$ cat src/rtl/alu_flag_stage.sv
// Flag stage after the add/sub datapath: derives Z/N/C/V, 1-cycle latency through a 2-entry skid FIFO.
// Backpressure: in_ready drops only when both entries are held; it never depends on out_ready combinationally.
module alu_flag_stage #(
    parameter int WIDTH = 8,
    parameter int CNT_W = 16
) (
    input  logic             clk,
    input  logic             rst_n,
    input  logic             in_valid,
    output logic             in_ready,
    input  logic [WIDTH-1:0] in_s,
    input  logic             in_cout,
    input  logic             in_a_msb,
    input  logic             in_b_msb,
    input  logic             in_sub,
    output logic             out_valid,
    input  logic             out_ready,
    output logic [WIDTH-1:0] out_s,
    output logic             out_z,
    output logic             out_n,
    output logic             out_c,
    output logic             out_v,
    output logic             sticky_v,
    input  logic             clr_sticky,
    output logic [CNT_W-1:0] res_cnt
);

    logic [WIDTH-1:0] r_s [2];
    logic [1:0]       r_z;
    logic [1:0]       r_n;
    logic [1:0]       r_c;
    logic [1:0]       r_v;
    logic             r_head;
    logic             r_tail;
    logic [1:0]       r_cnt;
    logic             r_live;
    logic             r_sticky;
    logic [CNT_W-1:0] r_res_cnt;

    logic             w_push;
    logic             w_pop;
    logic             w_rd;
    logic             w_z;
    logic             w_n;
    logic             w_c;
    logic             w_v;
    logic             w_b_eff;

    // Subtract feeds ~b to the adder, so overflow compares a against the effective b sign.
    assign w_b_eff = in_b_msb ^ in_sub;
    assign w_z     = (in_s == '0);
    assign w_n     = in_s[WIDTH-1];
    assign w_c     = in_cout ^ in_sub;
    assign w_v     = (in_a_msb == w_b_eff) && (in_s[WIDTH-1] != in_a_msb);

    assign in_ready  = r_live && (r_cnt != 2'd2);
    assign out_valid = (r_cnt != 2'd0);
    assign w_push    = in_valid && in_ready;
    assign w_pop     = out_valid && out_ready;

    // When empty, the head has already moved past the last popped entry; show that one instead.
    assign w_rd  = (r_cnt == 2'd0) ? ~r_head : r_head;
    assign out_s = r_s[w_rd];
    assign out_z = r_z[w_rd];
    assign out_n = r_n[w_rd];
    assign out_c = r_c[w_rd];
    assign out_v = r_v[w_rd];

    assign sticky_v = r_sticky;
    assign res_cnt  = r_res_cnt;

    always_ff @(posedge clk) begin
        if (!rst_n) begin
            for (int i = 0; i < 2; i++) begin
                r_s[i] <= '0;
            end
            r_z       <= '0;
            r_n       <= '0;
            r_c       <= '0;
            r_v       <= '0;
            r_head    <= 1'b0;
            r_tail    <= 1'b0;
            r_cnt     <= 2'd0;
            r_live    <= 1'b0;
            r_sticky  <= 1'b0;
            r_res_cnt <= '0;
        end else begin
            r_live <= 1'b1;
            if (w_push) begin
                r_s[r_tail] <= in_s;
                r_z[r_tail] <= w_z;
                r_n[r_tail] <= w_n;
                r_c[r_tail] <= w_c;
                r_v[r_tail] <= w_v;
                r_tail      <= ~r_tail;
            end
            if (w_pop) begin
                r_head    <= ~r_head;
                r_res_cnt <= r_res_cnt + CNT_W'(1);
            end
            case ({w_push, w_pop})
                2'b10:   r_cnt <= r_cnt + 2'd1;
                2'b01:   r_cnt <= r_cnt - 2'd1;
                default: r_cnt <= r_cnt;
            endcase
            // A V=1 pop in the same cycle as a clear keeps the sticky bit set.
            if (w_pop && out_v) begin
                r_sticky <= 1'b1;
            end else if (clr_sticky) begin
                r_sticky <= 1'b0;
            end
        end
    end

endmodule

$ cat config.mk
export PLATFORM = asap7
export DESIGN_NAME = alu_flag_stage
export DESIGN_NICKNAME = d
export VERILOG_FILES = /design/src/rtl/alu_flag_stage.sv
export SDC_FILE = /design/constraint.sdc
export NUM_CORES = 1
export LEC_CHECK = 0
export BUFFER_PORTS_ARGS = -buffer_cell BUFx2_ASAP7_75t_R
export CAP_MARGIN = 20
export CORE_MARGIN = 2
export CORE_UTILIZATION = 56
export CORNER = BC
export DETAILED_ROUTE_END_ITERATION = 8
export GPL_TIMING_DRIVEN = 0
export PLACE_DENSITY = 0.89
export SETUP_SLACK_MARGIN = 50.0
export SYNTH_ARGS = -nofsm -noshare
export SYNTH_HDL_FRONTEND = slang
export SYNTH_SLANG_ARGS = --single-unit
export TNS_END_PERCENT = 30
$ cat constraint.sdc
# times in ps, capacitances in fF
create_clock -name clk -period 250 [get_ports clk]
set_input_delay 50 -clock clk [delete_from_list [all_inputs] [get_ports clk]]
set_output_delay 50 -clock clk [all_outputs]
set_load 5 [all_outputs]
==> metrics.txt, run 1 <==
Die Span X ~12 um; ANT cells 0; Num Clock Sinks 46; Net Sw Frac a little under 30%; filler cell count between 200 and 300; share of cells above drive strength 1 a little under half; CTS Hold Bufs 0; PnR Total Power approximately 580 uW; root buffer cell BUFx2; combinational share of power between 20 and 30%; Clock Power Share between 20% and 30%; CP Launch Type flip-flop; synthesis-to-finish area growth 22.8%; Layout Skew 3.10 ps; CTS tree done; core area 55.1 um^2; Mapped Cells between 200 and 300; CP required ~200 ps; syn nets 268; VDD IR max 0.00327 V; Flop pwr share between 50% and 60%; I/O pin total 48; Crit-path slowest cell DFFHQNx2; Bufs on Longest Clock Path 2; Syn. warnings 1; largest net degree at the start of global routing 13; Final setup viols 0; syn avg cell area roughly 0.13 um^2; Worst Path Buf+Inv 2; I/O Buffers 47; Clock Latency Late Sink about 40 ps; f_max between 4 and 5 GHz; pwr dens 14,400 mW/mm^2; DRC violations left 0; Register-to-Register Setup Slack 64 ps; fin area 40.1 um^2; Worst-Margin Slew slightly above 40 ps; worst-path maximum fanout 6; Post-Layout Cell Count around 360; vias in the first global route 2,212; total global-route track usage under 10%; ANT nets after route 0; Cell Rows 27; Placed Area between 30 and 40 um^2; unrepaired setup endpoints after global routing true; Internal Power a little over 400 uW; global-route wire length before repair 1030 um; GR Overflow Total 0; drt total wl 629 um; Clock transition at path regs 28 ps; Pleak roughly 0.027 uW; Crit path arrival time a little under 200 ps; gp weighted congestion 0.541; Max stage delay on crit path between 40 and 50 ps; WS Path Type reg -> out; vias per inst 6.38; DP HPWL 479 um; fin nets 328; post-synth cell types 33; full die area 135 um^2; die height between 10 and 15 um; detailed router's first-iteration violation count slightly below 80; Num CTS Buffers 5; H-tree Lvls 2; critical path, cell by cell AND2x4 > XNOR2x2 > BUFx6f > NAND2x1 > OA21x2 > BUFx6f; Tcrit/Tclk final just under 100%; Final Hold Vio Count 0; worst hold path type in -> reg; fin crit period around 250 ps; net switching power around 170 uW; Slew Limit Fails 0; starting density of the core 59.2%; Seq cells post-synth 46; mapped cell area 32.6 um^2; Inst Count DP around 350; top cell family by delay on the critical path flip-flops; crit end category output pin; Critical Path Most Common Cell BUFx6f; Final TNS setup 0 ps; vias 2,323; Pre-antenna DRT Iters 2; sequential share of the synthesized area approximately two fifths; status finished clean; number of max-cap violations 0; DR WL/cell about 1.7 um; max_slew headroom between 80% and 90%
state kept, by name, summed over array words and instances, names as in the netlist:
name      flops
r_c           2
r_cnt         2
r_head        1
r_live        1
r_n           2
r_s          16
r_tail        1
r_v           2
r_z           2
res_cnt      16
sticky_v      1
per-stage QoR:
stage	setup slack (ps)	hold slack, ps	util, %
final	3.39	16.2	72.8
after global routing	-4.66	14.8	72.8
after CTS	3.29	14.9	71.3
after detailed placement	28.3	43.6	68.4
after global placement	27.3	43.3	68.4
after floorplan	49.8	40.8	-
cells in the final DEF, fill, tap and decap left out, drive strengths merged:
master,instances
BUF,71
NOR3,2
AO21,7
XOR2,2
OAI21,6
AO22,24
AO31,1
AOI21,4
INV,51
OA211,5
NOR2,7
AND4,2
AO33,1
DFFHQN,46
OR3,9
NAND2,15
OR2,4
AND2,9
OR5,2
AND3,12
AND5,1
XNOR2,6
OR4,8
OA21,15
power groups by stage:
stage               combinational, uW  clock [uW]  sequential (uW)
finish                            165         120              291
detailed placement                130           0              303
global route                      172         129              292
CTS                               152         121              291
global placement                  129           0              303
floorplan                        97.9           0              302
per-layer routing:
| metal | routed length [um] | GRT usage (%) | vias up | part of all wire, % |
|---|---|---|---|---|
| M1 | - | - | 955 | - |
| M2 | 254 | 12.7 | 1224 | 40 |
| M3 | 294 | 10.7 | 113 | 47 |
| M4 | 54 | 2.35 | 31 | 8.6 |
| M5 | 25 | 2.11 | 0 | 4.0 |
| M6 | 0 | 0 | 0 | 0 |
| M7 | 0 | 0 | - | 0 |
cell families (layout without fill, tap and decap cells):
group           count (synthesis)  count (layout)  share of synthesized area [%]
xor+xnor                        8               8                           3.93
compound gates                 63              63                           23.6
buf+inv                        63             122                           10.6
simple gates                   71              71                           20.8
flops                          46              46                           41.1
synth_stat cells, drive strengths merged:
cell type / n / area share (%)
AND2: 9 / 2.6
AND3: 12 / 3.4
AND4: 2 / 0.63
AND5: 1 / 0.36
AO21: 7 / 1.9
AO22: 24 / 10
AO31: 1 / 0.71
AO33: 1 / 0.45
AOI21: 4 / 1.4
BUF: 12 / 3.8
DFFHQN: 46 / 41
INV: 51 / 6.9
NAND2: 15 / 4.0
NOR2: 7 / 1.9
NOR3: 2 / 0.98
OA21: 15 / 4.7
OA211: 5 / 1.8
OAI21: 6 / 2.1
OR2: 4 / 1.2
OR3: 9 / 2.5
OR4: 8 / 2.6
OR5: 2 / 0.71
XNOR2: 6 / 2.9
XOR2: 2 / 0.98
what timing repair did:
item | 4_1_cts | 5_1_grt
setup endpoints to repair | 14 | 14
setup buffers | 5 | 0
gates resized for setup | 28 | 27
pin swaps | 2 | 3
hold endpoints to repair | 0 | 0
cloned | 1 | 0
cell type report:
class | instances | area, um^2 | area share (%)
multi-input cells | 142 | 15.9 | 39.7
flip-flops and latches | 46 | 13.4 | 33.5
repair buffers | 53 | 5.03 | 12.5
inverters | 51 | 2.30 | 5.75
well taps | 54 | 1.57 | 3.93
plain buffers | 12 | 1.34 | 3.35
clock buffers | 6 | 0.481 | 1.20
final timing paths:
kind                                  from     endpoint  cells after the start
worst max-delay path              r_cnt[1]     out_s[1]                      6
worst min-delay path                 rst_n       r_live                      1
worst max register to register  res_cnt[0]  res_cnt[13]                      5
worst min register to register   r_s[0][5]    r_s[0][5]                      2
Note: power is estimated with default switching activity, not from simulation.
==> inputs of run 2 (changes only) <==
--- a/config.mk
+++ b/config.mk
@@ -5,14 +5,15 @@
 export SDC_FILE = /design/constraint.sdc
 export NUM_CORES = 1
 export LEC_CHECK = 0
+export ABC_AREA = 1
 export BUFFER_PORTS_ARGS = -buffer_cell BUFx2_ASAP7_75t_R
 export CAP_MARGIN = 20
 export CORE_MARGIN = 2
-export CORE_UTILIZATION = 56
+export CORE_UTILIZATION = 57
 export CORNER = BC
 export DETAILED_ROUTE_END_ITERATION = 8
 export GPL_TIMING_DRIVEN = 0
-export PLACE_DENSITY = 0.89
+export PLACE_DENSITY = 0.9
 export SETUP_SLACK_MARGIN = 50.0
 export SYNTH_ARGS = -nofsm -noshare
 export SYNTH_HDL_FRONTEND = slang
==> run 2 against run 1 <==
The flow now finishes with violations (setup timing). Die area up 6.0%. Cell area up 10%. Final cell count up 11%. Core utilization up 1.3 points. Clock skew up 1.1 ps. Sequential power up 9.6%. Critical path type unchanged. Critical endpoint is now out_s[5]. Largest power group is now combinational cells.
==> metrics.txt, run 2 <==
I/O pin total between 40 and 50; WS Path Type reg -> out; largest net degree at the start of global routing 15; root buffer cell BUFx2; main area contributors after synthesis DFFHQNx1 37%, NOR2x1 9.9%, OAI22x1 9.6%, NAND2x1 6.7%, INVx1 5.3%; R2R depth 9; most common cell after layout, fill and taps aside DFFHQNx1; die height around 12 um; Reg-to-Reg Start r_cnt[1]; CTS tree done; Num CTS Buffers 5; Clock transition at path regs between 30 and 40 ps; Slew Limit Fails 0; sequential share of the synthesized area between 30% and 40%; starting density of the core between 60% and 70%; CP required 200 ps; mapped cell area about 36 um^2; vias in the first global route 2,341; H-tree Lvls 2; Placed Area around 42 um^2; ANT nets after route 0; critical path, cell by cell BUFx6f > NAND2x2 > AND2x4 > NOR2x2 > BUFx6f > NOR2x1 > AO21x2 > BUFx6f; Syn. warnings 1; Crit-path slowest cell DFFHQNx1; fin nets approximately 360; Worst-Margin Slew between 40 and 50 ps; Synth top area share between 30% and 40%; Final setup viols 9; worst setup margin -3.60 ps; Final TNS setup -20.5 ps; pwr dens 18,700 mW/mm^2; DP HPWL roughly 520 um; share of cells above drive strength 1 34.9%; ys async rst share 0%; top-count cell post-synth DFFHQNx1; Tcrit/Tclk final 101%; Bufs on Longest Clock Path 2; detailed router's first-iteration violation count 29; Register-to-Register Setup Slack 58 ps; Hold Crit Depth 1; Mapped Cells about 280; filler cell count 299; Critical path origin r_cnt[0]; vias per inst around 6.1; failing checks setup timing; Layout Skew 4.18 ps; max_slew headroom 85.4%; commonest cells after routing, fill and taps aside 45 x DFFHQNx1, 44 x INVx1, 43 x BUFx2; synthesis-to-finish area growth 21.6%; CTS Hold Bufs 0; ANT cells 0; Num Clock Sinks between 40 and 50; Final Hold Vio Count 0; Worst Hold Launch rst_n; CP Capture Point out_s[5]; Max stage delay on crit path 43 ps; Critical Path Most Common Cell BUFx6f; total global-route track usage ~5.6%; area of the multi-input gates 19.6 um^2; GR Overflow Total 0; Seq cells post-synth 46; syn nets 300; worst hold path type in -> reg; CP Launch Type flip-flop; drt total wl about 650 um; f_max just under 4 GHz; Crit path arrival time between 200 and 250 ps; unrepaired setup endpoints after global routing true; Pre-antenna DRT Iters 4; Clock Latency Late Sink 42 ps; most frequent cells after synthesis 46 x DFFHQNx1, 44 x INVx1, 41 x NOR2x1; core area roughly 60 um^2; Pleak ~0.027 uW; status finished, violations left; full die area between 100 and 150 um^2; vias roughly 2,500; DRC violations left 0; Die Span X approximately 12 um; fin crit period roughly 250 ps; DR WL/cell about 1.6 um; gp weighted congestion approximately 0.56; I/O Buffers 47; capturing point of the worst reg2reg path r_v[1]; Cell Rows 28; global-route wire length before repair 1090 um; post-synth top area cell DFFHQNx1; syn avg cell area around 0.13 um^2; crit end category output pin; Reg area 13.4 um^2; Fin Hold WS roughly 6.9 ps; number of max-cap violations 0; VDD IR max roughly 0.0047 V; fin area ~44 um^2; worst-path maximum fanout 6; Synth Flop Type DFFHQNx1; post-synth cell types 27
run 2: changes by cell type in the layout (fill, tap and decap cells not counted), sizes merged, moves of 6 or more:
cell / change
OR3: -9
AO21: +8
AO22: -24
NOR2: +37
OR4: -6
AND3: -6
OA21: -11
OAI22: +24
AOI21: +6
NAND2: +17
run 2: metal layers:
| layer | track usage (%) | wire length (um) | up-vias |
|---|---|---|---|
| M7 | 0 | 0 | - |
| M6 | 0 | 0 | 0 |
| M3 | 11.4 | 317 | 121 |
| M5 | 2.24 | 34 | 0 |
| M4 | 2.29 | 56 | 35 |
| M1 | - | - | 1026 |
| M2 | 11.4 | 245 | 1277 |
run 2: worst min path at each step:
stage          endpoint
6_report         r_live
5_1_grt          r_live
4_1_cts          r_live
3_5_place_dp     r_z[1]
3_3_place_gp     r_c[0]
2_1_floorplan    r_z[1]
run 2: report_power, final:
group / switching [uW] / leakage, uW / total, uW / internal (uW)
Sequential: 15.0 / 0.00759 / 319 / 304
Clock: 93.5 / 0.000571 / 157 / 63.4
Combinational: 194 / 0.0186 / 350 / 156
Total: 303 / 0.0267 / 825 / 522
run 2: cell families after synthesis:
| logic type | count (synthesis) | share of synthesized area [%] |
|---|---|---|
| AOI/OAI and AO/OA | 65 | 21.8 |
| DFF | 46 | 36.9 |
| buffers and inverters | 60 | 9.84 |
| and+or+nand+nor | 107 | 29.2 |
| xor gates and xnor gates | 5 | 2.21 |
run 2: layout make-up:
type	instances	share of cell area, %
plain buffers	12	3.43
clock inverters	1	0.231
repair buffers	56	11.3
multi-input cells	177	44.4
flip-flops and latches	46	30.4
inverters	48	4.95
clock buffers	7	1.52
well taps	56	3.70
run 2: repair_timing:
item                       4_1_cts  5_1_grt
cloned                           1        0
setup buffers                    8        0
setup endpoints to repair       13       14
hold endpoints to repair         0        0
pin swaps                        4        1
gates resized for setup         38        1
run 2: stage by stage:
| step | setup WS [ps] | util (%) | std cells | total power, uW |
|---|---|---|---|---|
| after floorplan | 38.5 | - | 283 | 564 |
| after global placement | 24.9 | 69.9 | 386 | 610 |
| after detailed placement | 24.0 | 69.9 | 386 | 612 |
| after CTS | -1.77 | 74.1 | 403 | 825 |
| after global routing | -10.3 | 74.1 | 403 | 846 |
| final | -3.60 | 74.1 | 403 | 825 |
run 2: critical path, delay by kind of cell (launching register included):
kind,cells,cell delay (ps)
buffers and inverters,3,47
AO/OA/AOI/OAI,1,20
AND/OR/NAND/NOR,4,49
flip-flops,1,43
==> inputs of run 3 (changes only) <==
--- a/config.mk
+++ b/config.mk
@@ -9,12 +9,12 @@
 export BUFFER_PORTS_ARGS = -buffer_cell BUFx2_ASAP7_75t_R
 export CAP_MARGIN = 20
 export CORE_MARGIN = 2
-export CORE_UTILIZATION = 57
+export CORE_UTILIZATION = 58
 export CORNER = BC
+export CTS_BUF_LIST = BUFx4_ASAP7_75t_R BUFx8_ASAP7_75t_R
 export DETAILED_ROUTE_END_ITERATION = 8
 export GPL_TIMING_DRIVEN = 0
-export PLACE_DENSITY = 0.9
-export SETUP_SLACK_MARGIN = 50.0
+export PLACE_DENSITY = 0.91
 export SYNTH_ARGS = -nofsm -noshare
 export SYNTH_HDL_FRONTEND = slang
 export SYNTH_SLANG_ARGS = --single-unit
==> constraint.sdc (replaced) <==
# times in ps, capacitances in fF
create_clock -name clk -period 266 [get_ports clk]
set_input_delay 53.2 -clock clk [delete_from_list [all_inputs] [get_ports clk]]
set_output_delay 53.2 -clock clk [all_outputs]
set_load 5 [all_outputs]
==> run 3 against run 2 <==
The run now ends clean. Via count is 0.89% lower. Critical path depth stayed put. Non-clock buffer count is 1 lower. Critical path type unchanged. Largest power group unchanged.
==> metrics.txt, run 3 (synthesis results as in run 2) <==
status finished clean; worst hold path type in -> reg; DRC violations left 0; core area 59.2 um^2; unrepaired setup endpoints after global routing false; Final Hold Vio Count 0; Slew Limit Fails 0; Max stage delay on crit path ~41 ps; area of the multi-input gates 19.4 um^2; Placed Area roughly 41 um^2; GR Overflow Total 0; global-route wire length before repair roughly 1100 um; Reg area between 10 and 15 um^2; fin area approximately 43 um^2; synthesis-to-finish area growth 18.8%; gp weighted congestion around 0.55; crit end category output pin; Num Clock Sinks 46; DP HPWL ~520 um; number of max-cap violations 0; WL M2 244 um; Post-Layout Cell Count roughly 400; R2R depth 9; Layout Skew ~2.8 ps; commonest cells after routing, fill and taps aside 50 x BUFx2, 45 x DFFHQNx1, 44 x INVx1; WHS Endpoint r_live; Tcrit/Tclk final 96.6%; Register-to-Register Setup Slack roughly 77 ps; root buffer cell BUFx4; total global-route track usage 5.87%; PnR Total Power roughly 750 uW; share of cells above drive strength 1 31.8%; Pleak about 0.025 uW; Reg-to-Reg Start r_cnt[1]; CP required 213 ps; H-tree Lvls 2; Die Span X about 12 um; I/O pin total 48; CTS tree done; Worst Hold Launch rst_n; Crit path arrival time a little over 200 ps; detailed router's first-iteration violation count 59; Bufs on Longest Clock Path 2; f_max between 3 and 4 GHz; fin nets between 300 and 400; VDD IR max 0.00534 V; M3 WL about 310 um; Critical path origin r_cnt[0]; critical path, cell by cell BUFx6f > NAND2x2 > AND2x4 > NOR2x2 > BUFx3 > NOR2x1 > AO21x1 > BUFx3; die height ~12 um; Cell Rows 28; Num CTS Buffers 5; Final setup viols 0; drt total wl around 660 um; max_slew headroom between 80% and 90%; ANT nets after route 0; worst-path maximum fanout 5; Inst Count DP 386; ANT cells 0; filler cell count a little under 300; vias in the first global route between 2,000 and 2,500; full die area ~140 um^2; CP Launch Type flip-flop; vias roughly 2,400; fin crit period 257 ps; pwr dens approximately 17,000 mW/mm^2; top layer in use M5; Crit-path slowest cell DFFHQNx1; DR WL/cell 1.63 um; Pre-antenna DRT Iters 2; Critical Path Most Common Cell BUFx3; Worst-Margin Slew around 47 ps; Final TNS setup 0 ps; Clock transition at path regs 21 ps; Worst Path Buf+Inv 3; top cell family by delay on the critical path simple AND/OR/NAND/NOR gates; vias per inst about 6.1; Fin Hold WS approximately 8.3 ps; I/O Buffers 47; WS Path Type reg -> out; Clock Latency Late Sink ~44 ps; Hold Crit Depth 1; most common cell after layout, fill and taps aside BUFx2; starting density of the core between 60 and 70%; largest net degree at the start of global routing 16; capturing point of the worst reg2reg path r_s[1][2]; M4 WL post-DR around 63 um
run 3: cell count changes in the layout (fill, tap and decap cells not counted), sizes merged:
cell / previous run / this run
INV: 49 / 51
BUF: 75 / 72
run 3: routing by layer:
layer / GRT usage (%) / vias up
M7: 0 / -
M6: 0 / 0
M5: 2.36 / 0
M4: 2.53 / 34
M3: 11.6 / 124
M2: 12.1 / 1255
M1: - / 1024
run 3: metrics by stage:
step | utilization (%) | worst slack [ps]
final | 72.9 | 8.99
after global routing | 72.9 | 3.54
after CTS | 72.1 | 3.26
after detailed placement | 69.9 | 26.2
after global placement | 69.9 | 27.0
after floorplan | - | 36.3
run 3: cell type report:
type                    instances  share of cell area, %
clock buffers                   5                   1.18
well taps                      56                   3.79
flip-flops and latches         46                   31.1
multi-input cells             177                   45.1
plain buffers                  12                   3.45
repair buffers                 55                   9.74
clock inverters                 3                  0.575
inverters                      48                   5.07
run 3: report_power, final:
part           internal [uW]  leakage, uW  switching [uW]  total, uW
Clock                   52.3     0.000560            93.3        146
Sequential               285      0.00759            14.0        299
Combinational            128       0.0170             177        305
Total                    465       0.0252             284        749
run 3: what timing repair did:
| action | in CTS | in global routing |
|---|---|---|
| hold buffers | 0 | 0 |
| setup buffers | 4 | 3 |
| gates resized for setup | 6 | 5 |
| cloned | 0 | 1 |
| endpoints found under the setup margin | 12 | 9 |
| pin swaps | 2 | 2 |
run 3: worst max-delay path by stage:
stage                           to  slack (ps)  depth (start not counted)
after floorplan           out_s[0]          36                          6
after global placement    out_s[3]          27                          7
after detailed placement  out_s[7]          26                          7
after CTS                 out_s[7]           3                          8
after global routing         out_v           4                          8
final                        out_v           9                          8
